==> src/rtl/bus_slave_regs.sv <==
// bus_slave_regs: bus slave with eight 32-bit registers and an asynchronous
// strobe/ready handshake.
//   reg 0..5 : read/write (reg 0 also drives ctrl_out)
//   reg 6    : read/write, or WAIT_CFG[3:0] when BUS_SLAVE_WAIT_EN is defined
//   reg 7    : ACC_CNT, read-only count of completed accesses
// Optional feature macro: BUS_SLAVE_WAIT_EN (programmable 0..15 wait states).
// rdy_n and rd_data are registered; rd_data is zero whenever rdy_n is high, so
// several slaves can be OR-combined on the bus.

module bus_slave_regs #(
    parameter logic [31:0] CTRL_INIT = 32'h0000_0000
) (
    input  logic        clk,
    input  logic        reset,
    input  logic        cs_n,
    input  logic        as_n,
    input  logic        rw,
    input  logic [29:0] addr,
    input  logic [31:0] wr_data,
    output logic [31:0] rd_data,
    output logic        rdy_n,
    output logic [31:0] ctrl_out
);

    typedef enum logic [1:0] {
        IDLE = 2'd0,
        WAIT = 2'd1,
        ACK  = 2'd2
    } state_t;

    state_t      state_r;
    state_t      state_next_s;
    logic [3:0]  cnt_r;
    logic [3:0]  cnt_next_s;
    logic [2:0]  idx_r;
    logic [2:0]  idx_next_s;
    logic        rw_r;
    logic        rw_next_s;
    logic [31:0] wdata_r;
    logic [31:0] wdata_next_s;
    logic [31:0] regs_r [0:6];
    logic [31:0] acc_cnt_r;
    logic [3:0]  wait_eff_s;
    logic [31:0] read_val_s;
    logic [31:0] write_val_s;
    logic        rdy_n_r;
    logic [31:0] rd_data_r;

    assign rd_data  = rd_data_r;
    assign rdy_n    = rdy_n_r;
    assign ctrl_out = regs_r[0];

    // Effective wait-state count, sampled when a request is accepted.
`ifdef BUS_SLAVE_WAIT_EN
    assign wait_eff_s = regs_r[6][3:0];
`else
    assign wait_eff_s = 4'd0;
`endif

    // Next-state logic: accept in IDLE, count down in WAIT, one cycle of ACK.
    always_comb begin
        state_next_s = state_r;
        cnt_next_s   = cnt_r;
        idx_next_s   = idx_r;
        rw_next_s    = rw_r;
        wdata_next_s = wdata_r;
        case (state_r)
            IDLE: begin
                if (!cs_n && !as_n) begin
                    idx_next_s   = addr[2:0];
                    rw_next_s    = rw;
                    wdata_next_s = wr_data;
                    if (wait_eff_s == 4'd0) begin
                        state_next_s = ACK;
                        cnt_next_s   = 4'd0;
                    end else begin
                        state_next_s = WAIT;
                        cnt_next_s   = wait_eff_s;
                    end
                end else begin
                    state_next_s = IDLE;
                end
            end
            WAIT: begin
                // Counter value k means k wait cycles remain including this one.
                if (cnt_r <= 4'd1) begin
                    state_next_s = ACK;
                    cnt_next_s   = 4'd0;
                end else begin
                    state_next_s = WAIT;
                    cnt_next_s   = cnt_r - 4'd1;
                end
            end
            ACK: begin
                state_next_s = IDLE;
            end
            default: begin
                state_next_s = IDLE;
                cnt_next_s   = 4'd0;
            end
        endcase
    end

    // Read mux for the index that will be acknowledged next.
    always_comb begin
        read_val_s = 32'd0;
        case (idx_next_s)
            3'd0:    read_val_s = regs_r[0];
            3'd1:    read_val_s = regs_r[1];
            3'd2:    read_val_s = regs_r[2];
            3'd3:    read_val_s = regs_r[3];
            3'd4:    read_val_s = regs_r[4];
            3'd5:    read_val_s = regs_r[5];
`ifdef BUS_SLAVE_WAIT_EN
            3'd6:    read_val_s = {28'd0, regs_r[6][3:0]};
`else
            3'd6:    read_val_s = regs_r[6];
`endif
            3'd7:    read_val_s = acc_cnt_r;
            default: read_val_s = 32'd0;
        endcase
    end

    // Write data as stored; WAIT_CFG keeps only its low nibble.
    always_comb begin
        write_val_s = wdata_r;
`ifdef BUS_SLAVE_WAIT_EN
        if (idx_r == 3'd6) begin
            write_val_s = {28'd0, wdata_r[3:0]};
        end else begin
            write_val_s = wdata_r;
        end
`endif
    end

    // FSM state, latched request and registered bus outputs.
    always_ff @(posedge clk or posedge reset) begin
        if (reset) begin
            state_r   <= IDLE;
            cnt_r     <= 4'd0;
            idx_r     <= 3'd0;
            rw_r      <= 1'b1;
            wdata_r   <= 32'd0;
            rdy_n_r   <= 1'b1;
            rd_data_r <= 32'd0;
        end else begin
            state_r <= state_next_s;
            cnt_r   <= cnt_next_s;
            idx_r   <= idx_next_s;
            rw_r    <= rw_next_s;
            wdata_r <= wdata_next_s;
            rdy_n_r <= (state_next_s == ACK) ? 1'b0 : 1'b1;
            // Data is captured on ACK entry, before the access count advances.
            rd_data_r <= ((state_next_s == ACK) && rw_next_s) ? read_val_s : 32'd0;
        end
    end

    // Register file and access counter; commits happen on the edge ending ACK.
    always_ff @(posedge clk or posedge reset) begin
        if (reset) begin
            regs_r[0] <= CTRL_INIT;
            for (int i = 1; i < 7; i++) begin
                regs_r[i] <= 32'd0;
            end
            acc_cnt_r <= 32'd0;
        end else if (state_r == ACK) begin
            acc_cnt_r <= acc_cnt_r + 32'd1;
            if (!rw_r && (idx_r != 3'd7)) begin
                regs_r[idx_r] <= write_val_s;
            end
        end
    end

endmodule

==> config.mk <==
export PLATFORM = ihp-sg13g2
export DESIGN_NAME = bus_slave_regs
export DESIGN_NICKNAME = d
export VERILOG_FILES = /design/src/rtl/bus_slave_regs.sv
export SDC_FILE = /design/constraint.sdc
export NUM_CORES = 1
export LEC_CHECK = 0
export ABC_AREA = 1
export ABC_CLOCK_PERIOD_IN_PS = 9000
export BUFFER_PORTS_ARGS = -buffer_cell sg13g2_buf_2
export CAP_MARGIN = 20
export CORE_MARGIN = 18
export CORE_UTILIZATION = 55
export CTS_BUF_LIST = sg13g2_buf_16
export CTS_CLUSTER_SIZE = 6
export DETAILED_ROUTE_END_ITERATION = 10
export PLACE_DENSITY = 0.87
export SKIP_LAST_GASP = 1
export SYNTH_ARGS = -nofsm -noshare
export SYNTH_HDL_FRONTEND = slang
export SYNTH_SLANG_ARGS = --single-unit
==> constraint.sdc <==
create_clock -name clk -period 9 [get_ports clk]
set_clock_uncertainty 0.1 [all_clocks]
set_input_delay 1.8 -clock clk [delete_from_list [all_inputs] [get_ports clk]]
set_output_delay 1.8 -clock clk [all_outputs]
set_load 0.01 [all_outputs]
* Word level (Yosys, flattened, before mapping)
Index checks and enable logic that the tools add are counted.
Cells by class: add/subtract/negate cells 2, magnitude comparators 3, eq/ne operators 12, mux-type cells 16, bitwise operators 2, reductions and logical operators 12
Operators by type and width (count):
- 32-bit case mux with 8 select lines | 1
- 224-bit bitwise mux | 1
- 32-bit demux with 3-bit select | 1
- 32-bit two-way mux | 2
- 32-bit by 1-bit adder with 32-bit output (second input constant) | 1
- 3-bit equality test (second input constant) | 4
- 4-bit case mux with 3 select lines | 1
- 4-bit two-way mux | 2
- 3-bit by 2-bit equality test with 1-bit output (second input constant) | 2
- 3-bit two-way mux | 2
- 2-bit AND reduction | 3
- 2-bit equality test (second input constant) | 2
- 4-bit >= comparator (second input constant) | 1
- 4-bit by 1-bit less-or-equal comparator with 1-bit output (second input constant) | 1
- 1-bit logical AND | 4
- 4-bit by 1-bit < comparator with 1-bit output (second input constant) | 1
- 2-bit two-way mux | 2
- 3-bit inverter with 4-bit output | 1
- 2-bit case mux with 2 select lines | 1
- 4-bit by 1-bit subtractor with 4-bit output (second input constant) | 1
- 3-bit by 1-bit equality test with 1-bit output (second input constant) | 1
- 1-bit zero test | 3
- 3-bit zero test | 1
- 1-bit two-way mux | 3
- 5 further kinds | 5
Storage, ports and cells: register bits after elaboration 331, output and inout port bits 65, logic and storage cells 62

* Depth between registers and ports, before layout
Gate-level depths: netlist of the first run.
depth in word-level cells 7, depth in mapped cells 12, mapped depth without buffers 9

* Worst setup path before layout of the first run
Ideal clock, no wire load.
path type in2reg, from in as_n, to reg rd_data_r[29], in the netlist rd_data[29], setup time 0.126 ns, data arrival time 2.644 ns, data required time 8.774 ns, setup slack 6.130 ns, stages on the path 12, buffers on the path 3, path through nor2_2 nand3_1 buf_4 nand2_1 nand2_2 nor2_2 buf_8 buf_8 nand3_1 nand2_1 nor2_1 a21oi_1
Between the ends: word-level cells in the longest chain between the ends 7, elaborated cells between the ends (all ways) 20
RTL lines:
- start, declared | RTL line 16 | input logic as_n,
- 1-bit zero test (*) | RTL line 69 | if (!cs_n && !as_n) begin
- 1-bit logical AND (*) | RTL line 69
- 3-bit two-way mux (*) | RTL line 69
- 3-bit two-way mux (*) | RTL line 67 | case (state_r)
- named net idx_next_s[1] | RTL line 36 | logic [2:0] idx_next_s;
- 3-bit equality test (tied with other cells) | RTL line 107 | case (idx_next_s)
- 32-bit case mux with 8 select lines (*) | RTL line 107
- 32-bit two-way mux (*) | RTL line 154 | rd_data_r <= ((state_next_s == ACK) && rw_next_s) ? read_val_s : 32'd0;
- end signal, assigned | RTL line 154
- end, declared | RTL line 47 | logic [31:0] rd_data_r;
The timed path passes the listed nets; every way through them passes the cells marked *. A chain may end at the register's enable or synchronous reset.

* Worst setup path in the final report of the first run
from in as_n, to reg rd_data_r[18], in the netlist rd_data[18]
Between the ends: word-level cells in the longest chain between the ends 7, elaborated cells between the ends (all ways) 20
RTL lines (RTL line):
- 1-bit zero test (*) | 69
- 1-bit logical AND (*) | 69
- 3-bit two-way mux or 2-bit two-way mux (tied branches) | 69
- 3-bit two-way mux or 2-bit case mux with 2 select lines (tied branches) | 67
- 3-bit equality test (tied with other cells) | 107
- 32-bit case mux with 8 select lines or 1-bit logical AND (tied branches) | 107, 154
- 32-bit two-way mux (*) | 154
Mark *: on every way between the ends. The rest lies on a longest branch, timed or not.

==> flow_summary.yaml, run 1 <==
die:
  core_um2: 50100
  die_x_um: 261
  start_util_pct: 55.6
  fp-row-count: 59
  die_h_um: 261
  die_area_um2: 68200
  nWellTaps: 0
  io_pins: 132
worst_setup_path:
  crit_path_start: "as_n"
  cpPeakStageDelay_ns: 0.26
  path_depth: 15
  rrSetupSlack_ns: 6.38
  critPathBufInv: 6
  path_common_cell: "buf_1"
  setup.worst_path.start_class: "input pin"
  cp_max_fo: 8
  arrival_ns: 4.03
  r2r_cells: 14
  cp_cell_sequence: "buf_2 > nor2_2 > nand3_1 > nand2_1 > nand2_2 > nor2_2 > buf_1 > buf_1 > buf_1 > buf_1 > buf_1 > nand3_1 > nand2_1 > nor2_1 > a21oi_1"
  setup.worst_path.class: "input pin to flop"
  r2r_start: "state_r[1]$_DFF_PP0_"
  crit_family: "buffers and inverters"
  endpoint: "rd_data[18]$_DFF_PP0_"
  critical_path_required_ns: 9.03
  worstSetupEndpointType: "flop"
  cpMaxStageDelayCell: "nand3_1"
  reg2reg_to: "rd_data[18]$_DFF_PP0_"
place:
  placed_area_um2: 28600
  post-dp-hpwl_um: 39400
  routabilityCongestion: 0.494
  numPortBuffers: 104
sta:
  period_needed_ns: 4.00
  slew_violations: 0
  grt_setup_unrepaired: "no"
  slew-limit-headroom_pct: 84.3
  setup_violations: 0
  max_freq_mhz: 250
  fin_setup_tns_ns: 0
  drv_fanout: 0
  tightest_slew_ns: 0.395
  finalHoldViolCount: 0
  fin_crit_sh_pct: 44.5
grt:
  use_metal2_pct: 26.8
  grt_usage_pct: 10.2
  grt_pass1_vias: 12564
  grt_max_degree: 9
  grt_overflow: 0
  gr-usage-metal4_pct: 0.514
  grt.metal3_usage_pct: 14.9
  grt.busiest_layer: "Metal2"
  antenna_found_initial: 0
  grt_pass1_wl_um: 85100
logic_synthesis:
  syn_nets: 1742
  syn_inst: 1675
  ys_top_cells_by_area: "dfrbpq_1, nand2_1, nand3_1"
  seq_area_frac_synth_pct: 58.2
  avgSynthCellArea_um2: 16.6
  post_synth_num_cell_types: 26
  synth_top_area_share_pct: 58.2
  syn-cell-area_um2: 27900
  ys_warn_count: 1
  yosysTopAreaCell: "dfrbpq_1"
  synth_seq_cells: 331
pwr:
  seq_power_share_pct: 56.7
  p_int_mw: 3.78
  power_density_nw_per_um2: 150
  switchingPower_uw: 968
  p_leak_nw: 1390
  peakVddDrop_v: 0.00421
  pwr-share-clk_pct: 31.9
  p_comb_share_pct: 11.4
  swShare_pct: 20.4
routing:
  viasPerCell: 6.73
  dr.pass1.iters: 6
  wire_per_inst_um: 28.2
  dr_wl_metal3_um: 22400
  metal2_length_um: 28100
  ant_nets: 0
  dr_wl_metal4_um: 3370
  totalWireLength_um: 53900
  vias: 12847
  drc_errors: 0
  drt_iter0_drc: 941
clocking:
  clk_pin_slew_ns: 0.02
  worstSkewPairLatency_ns: 0.28
  cts_buffer_depth: 3
  cts_tree: "built"
  cts_max_level: 3
  cts_resized: 0
  cts.sinks: 331
  cts-root-buf: "buf_16"
  cts-buffers-inserted: 65
  cts_setup_buffers: 0
  cts_hold_buf: 0
layout:
  fin_nets: 1976
  diodes: 0
  stdcell_area_um2: 31600
  flow.area_growth_from_synthesis_pct: 13.4
  final_cell_mix: "nand2_1, dfrbpq_1, nand3_1, o21ai_1, buf_1"
  drive_gt1_share_pct: 10.1
  fill_cells: 2332
  final_common_cell: "nand2_1"
status:
  status: "finished clean"
flow_run:
  maxCapViolations: 0
min_path:
  min_path_type: "flop to flop"
-- area by class of cell --
class	count	area, µm²	area share (%)
clock buffers	65	2950	9.33
repair buffers	317	2490	7.88
flip-flops and latches	331	16200	51.3
multi-input cells	1128	9550	30.2
clock inverters	2	16.3	0.0517
inverters	66	376	1.19
-- state kept, by name (all words and copies together), names as in the netlist --
signal and count:
acc_cnt_r 32, cnt_r 4, ctrl_out 32, idx_r 3, rd_data 32, rdy_n 1, regs_r 192, rw_r 1
state_r 2, wdata_r 32
-- worst min path at each step --
stage	cells past startpoint	slack, ns	to	startpoint
detailed placement	1	0.17	cnt_r[3]$_DFFE_PP0P_	cnt_r[3]$_DFFE_PP0P_
global placement	1	0.17	cnt_r[3]$_DFFE_PP0P_	cnt_r[3]$_DFFE_PP0P_
finish	1	0.19	cnt_r[3]$_DFFE_PP0P_	cnt_r[3]$_DFFE_PP0P_
floorplan	1	0.16	acc_cnt_r[31]$_DFFE_PP0P_	acc_cnt_r[31]$_DFFE_PP0P_
CTS	1	0.18	cnt_r[3]$_DFFE_PP0P_	cnt_r[3]$_DFFE_PP0P_
global route	1	0.20	cnt_r[3]$_DFFE_PP0P_	cnt_r[3]$_DFFE_PP0P_
-- power by group through the flow --
stage	Clock, mW	Sequential (mW)	Combinational (mW)
4_1_cts	1.52	2.69	0.541
2_1_floorplan	0	2.69	0.415
3_3_place_gp	0	2.69	0.500
5_1_grt	1.57	2.72	0.609
6_report	1.52	2.69	0.544
3_5_place_dp	0	2.70	0.530
-- kinds of logic after synthesis --
group | after synthesis | share of synthesized area [%]
compound gates | 306 | 9.97
xor+xnor | 21 | 1.09
mux | 1 | 0.0651
simple gates | 800 | 23.2
flops | 331 | 58.2
buf+inv | 216 | 7.50
-- layer usage --
metal   part of all wire (%)  vias to the layer above
Metal1                     -                     6284
Metal4                   6.3                        9
Metal5                 0.065                        -
Metal3                    42                      584
Metal2                    52                     5970
-- synthesized netlist by cell type --
master      n
nand2_1   377
dfrbpq_1  331
nand3_1   266
o21ai_1   229
nor2_1    112
a21oi_1    76
buf_1      75
inv_1      63
buf_2      32
buf_8      28
xnor2_1    16
buf_4      15
nor3_1      8
nand2_2     7
nand4_1     7
nor2_2      7
nor2b_1     6
xor2_1      5
nand2b_1    4
nor3_2      4
inv_2       2
a22oi_1     1
inv_8       1
mux2_1      1
nor2b_2     1
nor4_2      1
-- per-stage QoR --
stage / hold WS [ns] / std cells / setup WS (ns) / total power [mW] / utilization, %
4_1_cts: 0.181 / 1909 / 5.08 / 4.75 / 63.1
3_5_place_dp: 0.175 / 1842 / 4.81 / 3.23 / 57.2
3_3_place_gp: 0.168 / 1842 / 4.93 / 3.19 / 57.2
2_1_floorplan: 0.156 / 1675 / 1.32 / 3.10 / -
6_report: 0.185 / 1909 / 5.00 / 4.75 / 63.1
5_1_grt: 0.198 / 1909 / 4.82 / 4.90 / 63.1
Note: power is estimated with default switching activity, not from simulation.
==> inputs of run 2 (changes only) <==
--- a/config.mk
+++ b/config.mk
@@ -6,15 +6,15 @@
 export NUM_CORES = 1
 export LEC_CHECK = 0
 export ABC_AREA = 1
-export ABC_CLOCK_PERIOD_IN_PS = 9000
+export ABC_CLOCK_PERIOD_IN_PS = 3300
 export BUFFER_PORTS_ARGS = -buffer_cell sg13g2_buf_2
 export CAP_MARGIN = 20
 export CORE_MARGIN = 18
-export CORE_UTILIZATION = 55
+export CORE_UTILIZATION = 53
 export CTS_BUF_LIST = sg13g2_buf_16
 export CTS_CLUSTER_SIZE = 6
 export DETAILED_ROUTE_END_ITERATION = 10
-export PLACE_DENSITY = 0.87
+export PLACE_DENSITY = 0.88
 export SKIP_LAST_GASP = 1
 export SYNTH_ARGS = -nofsm -noshare
 export SYNTH_HDL_FRONTEND = slang
==> constraint.sdc (replaced) <==
create_clock -name clk -period 3.3 [get_ports clk]
set_clock_uncertainty 0.1 [all_clocks]
set_input_delay 0.66 -clock clk [delete_from_list [all_inputs] [get_ports clk]]
set_output_delay 0.66 -clock clk [all_outputs]
set_load 0.01 [all_outputs]
==> run 2 against run 1 <==
Net effect: flip-flop and latch count unchanged; core utilization decreased by 2.0 points; sequential share of layout area decreased by 0.16 points; wire length increased by 4.4%; largest power group unchanged; power increased to 2.7 times the previous value; worst setup slack got worse by 4.1 ns; critical path depth decreased by 2; via count increased by 1.6%; clock power increased to 2.7 times the previous value; global-route usage increased by 0.19 points; critical path type unchanged; clock-buffer cell count unchanged.
==> flow_summary.yaml, run 2 (same netlist as run 1, synthesis figures left out) <==
die:
  start_util_pct: 53.6
  io_pins: 132
  die_h_um: 265
  die_area_um2: 70400
  fp-row-count: 60
  core_um2: 51900
  die_x_um: 265
  nWellTaps: 0
clocking:
  cts_resized: 0
  cts-root-buf: "buf_16"
  cts.sinks: 331
  cts_setup_buffers: 0
  clk_pin_slew_ns: 0.02
  cts_hold_buf: 0
  cts_max_level: 3
  cts_buffer_depth: 3
  cts-buffers-inserted: 65
  cts_tree: "built"
  worstSkewPairLatency_ns: 0.28
routing:
  wire_per_inst_um: 29.3
  totalWireLength_um: 56200
  vias: 13049
  dr.pass1.iters: 5
  drt_iter0_drc: 1055
  viasPerCell: 6.80
  drc_errors: 0
  ant_nets: 0
worst_setup_path:
  worstSetupEndpointType: "flop"
  cpPeakStageDelay_ns: 0.27
  setup.worst_path.class: "input pin to flop"
  critical_path_required_ns: 3.33
  cp_max_fo: 8
  setup.worst_path.start_class: "input pin"
  crit_family: "simple AND/OR/NAND/NOR gates"
  arrival_ns: 2.47
  path_common_cell: "nand2_1"
  critPathBufInv: 4
  cp_cell_sequence: "buf_2 > nor2_2 > nand3_1 > buf_1 > nand2_1 > nand2_1 > nor2_2 > buf_2 > buf_1 > nand3_1 > nand2_1 > nor2_1 > a21oi_1"
  cpMaxStageDelayCell: "nor2_2"
sta:
  tightest_slew_ns: 0.392
  slew_violations: 0
  fin_crit_sh_pct: 74.0
  slew-limit-headroom_pct: 84.4
  drv_fanout: 0
  fin_setup_tns_ns: 0
  finalHoldViolCount: 0
  period_needed_ns: 2.44
  setup_violations: 0
  grt_setup_unrepaired: "no"
  max_freq_mhz: 410
layout:
  final_common_cell: "nand2_1"
  largest_reg_flops: 192
  stdcell_area_um2: 31700
  flow.area_growth_from_synthesis_pct: 13.8
  final_cell_mix: "nand2_1, dfrbpq_1, nand3_1, o21ai_1, buf_1"
  regMostFlops: "regs_r"
  fin_nets: 1985
  drive_gt1_share_pct: 10.7
  diodes: 0
min_path:
  min_path_type: "flop to flop"
grt:
  grt_max_degree: 9
  use_metal2_pct: 26.5
  grt_pass1_wl_um: 88300
  grt.metal3_usage_pct: 15.6
  grt_pass1_vias: 12738
  antenna_found_initial: 0
  grt_overflow: 0
  gr-usage-metal4_pct: 0.748
  grt.busiest_layer: "Metal2"
  grt_usage_pct: 10.4
pwr:
  total_power_mw: 13.0
  switchingPower_mw: 2.67
  peakVddDrop_v: 0.0131
  power_density_nw_per_um2: 410
  p_comb_share_pct: 11.6
  pwr-share-clk_pct: 31.8
  seq_power_share_pct: 56.5
  p_leak_nw: 1510
  swShare_pct: 20.5
  p_int_mw: 10.3
place:
  numPortBuffers: 104
  routabilityCongestion: 0.487
  post-dp-hpwl_um: 39700
  placed_area_um2: 28700
status:
  status: "finished clean"
flow_run:
  maxCapViolations: 0
run 2: cell types whose count changed in the layout (fill, tap and decap cells not counted):
cell / delta
buf_4: +1
inv_1: -1
inv_4: +1
buf_2: +10
buf_1: -2
run 2: power by group through the flow:
stage	Clock (mW)	Sequential, mW	Combinational [mW]
after detailed placement	0	7.36	1.46
after floorplan	0	7.24	1.13
after global placement	0	7.33	1.39
final	4.14	7.34	1.51
after CTS	4.13	7.34	1.51
after global routing	4.29	7.42	1.70
run 2: final timing paths:
path / slack, ns / end / cells past startpoint / startpoint
setup / recovery: 0.86 / rd_data[14]$_DFF_PP0_ / 13 / as_n
hold / removal: 0.18 / cnt_r[3]$_DFFE_PP0P_ / 1 / cnt_r[3]$_DFFE_PP0P_
setup reg to reg: 1.08 / rd_data[14]$_DFF_PP0_ / 12 / state_r[1]$_DFF_PP0_
hold reg to reg: 0.18 / cnt_r[3]$_DFFE_PP0P_ / 1 / cnt_r[3]$_DFFE_PP0P_
max in group asynchronous: 1.65 / ctrl_out[29]$_DFFE_PP0P_ / 6 / reset
min in group asynchronous: 0.69 / regs_r[14]$_DFFE_PP0P_ / 3 / reset
run 2: layout make-up:
class | instances | area, µm²
Timing Repair Buffer | 326 | 2580
Multi-Input combinational cell | 1128 | 9550
Fill cell | 2456 | 20200
Clock buffer | 65 | 2950
Clock inverter | 2 | 16.3
Sequential cell | 331 | 16200
Inverter | 66 | 381
run 2: metal layers:
| metal | up-vias | wire [µm] |
|---|---|---|
| Metal5 | - | 53 |
| Metal1 | 6312 | - |
| Metal3 | 608 | 23900 |
| Metal4 | 8 | 3860 |
| Metal2 | 6121 | 28500 |
run 2: per-stage QoR:
step	setup WS (ns)	utilization, %	hold WS (ns)	cells
after global routing	0.717	61.0	0.195	1918
after CTS	0.907	61.0	0.187	1918
after detailed placement	0.643	55.3	0.180	1851
final	0.859	61.0	0.184	1918
after global placement	0.711	55.3	0.169	1851
after floorplan	0.894	-	0.156	1675
==> inputs of run 3 (changes only) <==
--- a/config.mk
+++ b/config.mk
@@ -5,12 +5,12 @@
 export SDC_FILE = /design/constraint.sdc
 export NUM_CORES = 1
 export LEC_CHECK = 0
-export ABC_AREA = 1
-export ABC_CLOCK_PERIOD_IN_PS = 3300
+export ABC_AREA = 0
+export ABC_CLOCK_PERIOD_IN_PS = 2200
 export BUFFER_PORTS_ARGS = -buffer_cell sg13g2_buf_2
 export CAP_MARGIN = 20
 export CORE_MARGIN = 18
-export CORE_UTILIZATION = 53
+export CORE_UTILIZATION = 54
 export CTS_BUF_LIST = sg13g2_buf_16
 export CTS_CLUSTER_SIZE = 6
 export DETAILED_ROUTE_END_ITERATION = 10
==> constraint.sdc (replaced) <==
create_clock -name clk -period 2.2 [get_ports clk]
set_clock_uncertainty 0.1 [all_clocks]
set_input_delay 0.44 -clock clk [delete_from_list [all_inputs] [get_ports clk]]
set_output_delay 0.44 -clock clk [all_outputs]
set_load 0.01 [all_outputs]
==> run 3 against run 2 <==
Net effect: cell area is 4.8% higher; synthesized cell count decreased by 12%; register-to-register slack got worse by 0.84 ns; core utilization increased by 0.87 points; critical endpoint is now regs_r[80]$_DFFE_PP0P_.
==> flow_summary.yaml, run 3 <==
sta:
  drv_fanout: 0
  slew-limit-headroom_pct: 79.3
  max_freq_mhz: 509
  fin_crit_sh_pct: 89.3
  setup_violations: 0
  fin_setup_tns_ns: 0
  finalHoldViolCount: 0
  holdWs_ns: 0.175
  grt_setup_unrepaired: "no"
  period_needed_ns: 1.96
  tightest_slew_ns: 0.519
  slew_violations: 0
logic_synthesis:
  syn_nets: 1544
  ys.flop_type: "dfrbpq_1"
  yosysTopAreaCell: "dfrbpq_1"
  synth_common_cells: "dfrbpq_1, mux2_1, nand4_1, nand2_1, buf_1"
  syn_inst: 1477
  ys_top_cells_by_area: "dfrbpq_1, mux2_1, nand4_1"
  post_synth_num_cell_types: 31
  synth_seq_cells: 331
  yosysMostFrequentCell: "dfrbpq_1"
  seq_area_frac_synth_pct: 55.2
  synth_top_area_share_pct: 55.2
  ys_warn_count: 1
  syn-cell-area_um2: 29400
  avgSynthCellArea_um2: 19.9
worst_setup_path:
  endpoint: "regs_r[80]$_DFFE_PP0P_"
  worstSetupEndpointType: "flop"
  critical_path_required_ns: 2.23
  path_depth: 7
  rrSetupSlack_ns: 0.24
  cpMaxStageDelayCell: "nor3_1"
  setup.worst_path.start_class: "flop"
  r2r_start: "state_r[1]$_DFF_PP0_"
  crit_family: "simple AND/OR/NAND/NOR gates"
  cp_cell_sequence: "nor2b_1 > nand3_1 > nor3_1 > buf_2 > buf_1 > nand2_1 > o21ai_1"
  setup.worst_path.class: "flop to flop"
  cp_max_fo: 8
  reg2reg_to: "regs_r[80]$_DFFE_PP0P_"
  critPathBufInv: 2
  r2r_cells: 7
  crit_path_start: "state_r[1]$_DFF_PP0_"
  cpPeakStageDelay_ns: 0.39
  arrival_ns: 1.99
status:
  status: "finished clean"
clocking:
  cts-buffers-inserted: 65
  cts_hold_buf: 0
  cts_buffer_depth: 3
  cts_setup_buffers: 0
  cts-root-buf: "buf_16"
  clk_pin_slew_ns: 0.02
  worstSkewPairLatency_ns: 0.28
  cts.sinks: 331
  cts_resized: 0
  cts_max_level: 3
  cts_tree: "built"
place:
  routabilityCongestion: 0.499
  numPortBuffers: 104
  post-dp-hpwl_um: 43500
pwr:
  p_leak_nw: 1550
  p_comb_share_pct: 11.7
  swShare_pct: 19.0
  peakVddDrop_v: 0.0172
  seq_power_share_pct: 56.4
  total_power_mw: 19.5
  pwr-share-clk_pct: 31.9
  p_int_mw: 15.8
  switchingPower_mw: 3.70
  power_density_nw_per_um2: 587
layout:
  drive_gt1_share_pct: 13.5
  fin_nets: 1750
  flow.area_growth_from_synthesis_pct: 13.2
  diodes: 0
  final_cell_mix: "dfrbpq_1, mux2_1, buf_1, buf_2, nand4_1"
  final_common_cell: "dfrbpq_1"
  largest_reg_flops: 192
  post-route-util_pct: 61.9
  regMostFlops: "regs_r"
die:
  io_pins: 132
  die_area_um2: 72400
  die_x_um: 269
  nWellTaps: 0
  die_h_um: 269
  core_um2: 53700
  start_util_pct: 54.7
  fp-row-count: 61
routing:
  drc_errors: 0
  drt_iter0_drc: 888
  vias: 12350
  viasPerCell: 7.34
  wire_per_inst_um: 36.0
  dr.pass1.iters: 5
  ant_nets: 0
  totalWireLength_um: 60500
grt:
  grt_overflow: 0
  grt_max_degree: 9
  antenna_found_initial: 0
  grt_pass1_vias: 12487
  grt_pass1_wl_um: 92800
  grt_usage_pct: 10.8
min_path:
  min_path_type: "flop to flop"
  worstHoldStart: "acc_cnt_r[31]$_DFFE_PP0P_"
flow_run:
  maxCapViolations: 0
## run 3: cell types whose count changed after synthesis, moves of 16 or more
cell and change:
mux2_1 +232, and2_1 +40, nor2_1 -93, and4_1 +35, nor4_1 +36, nand3_1 -253, nor2b_1 +48, buf_2 +31
buf_8 -16, nand2_1 -279, nand4_1 +102, o21ai_1 -170
## run 3: power by group through the flow
stage	sequential [mW]	combinational, mW	clock [mW]
3_5_place_dp	11.0	2.23	0
2_1_floorplan	10.7	1.83	0
4_1_cts	11.0	2.27	6.22
5_1_grt	11.1	2.48	6.44
6_report	11.0	2.28	6.22
3_3_place_gp	11.0	2.15	0
## run 3: cell families after synthesis
group	Yosys count	synth area share [%]
AND/OR/NAND/NOR	468	15.8
flip-flops	331	55.2
multiplexers	233	14.4
buffers and inverters	255	7.84
AO/OA/AOI/OAI	158	5.15
XOR/XNOR	32	1.58
## run 3: worst min-delay path by stage
stage,end,cells after the start,slack (ns)
global placement,acc_cnt_r[31]$_DFFE_PP0P_,1,0.17
detailed placement,acc_cnt_r[31]$_DFFE_PP0P_,1,0.17
CTS,acc_cnt_r[31]$_DFFE_PP0P_,1,0.17
finish,acc_cnt_r[31]$_DFFE_PP0P_,1,0.18
global route,acc_cnt_r[1]$_DFFE_PP0P_,1,0.19
floorplan,acc_cnt_r[31]$_DFFE_PP0P_,1,0.15
## run 3: routing by layer
layer / GRT usage (%) / vias to the layer above / wire length (µm)
Metal1: - / 5817 / -
Metal2: 26.9 / 5787 / 29500
Metal3: 16.7 / 730 / 26400
Metal4: 1.00 / 16 / 4570
Metal5: 0 / - / 80
## run 3: cell type report
type | instances | area (µm²)
fill | 2402 | 20500
timing repair buffer | 331 | 2860
clock inverter | 2 | 16.3
sequential | 331 | 16200
clock buffer | 65 | 2950
multi-input combinational | 891 | 10800
inverter | 63 | 348
## run 3: worst register-to-register path: stages (launching register included)
cell,delay (ns)
dfrbpq_1,0.25
nor2b_1,0.22
nand3_1,0.24
nor3_1,0.39
buf_2,0.26
buf_1,0.20
nand2_1,0.09
o21ai_1,0.07
## run 3: stage by stage
step | setup slack [ns] | instance area [µm²] | std cells
global placement | 0.149 | 30300 | 1616
global route | 0.107 | 33200 | 1683
CTS | 0.262 | 33200 | 1683
detailed placement | 0.102 | 30300 | 1616
floorplan | 0.0137 | 29400 | 1477
finish | 0.236 | 33200 | 1683
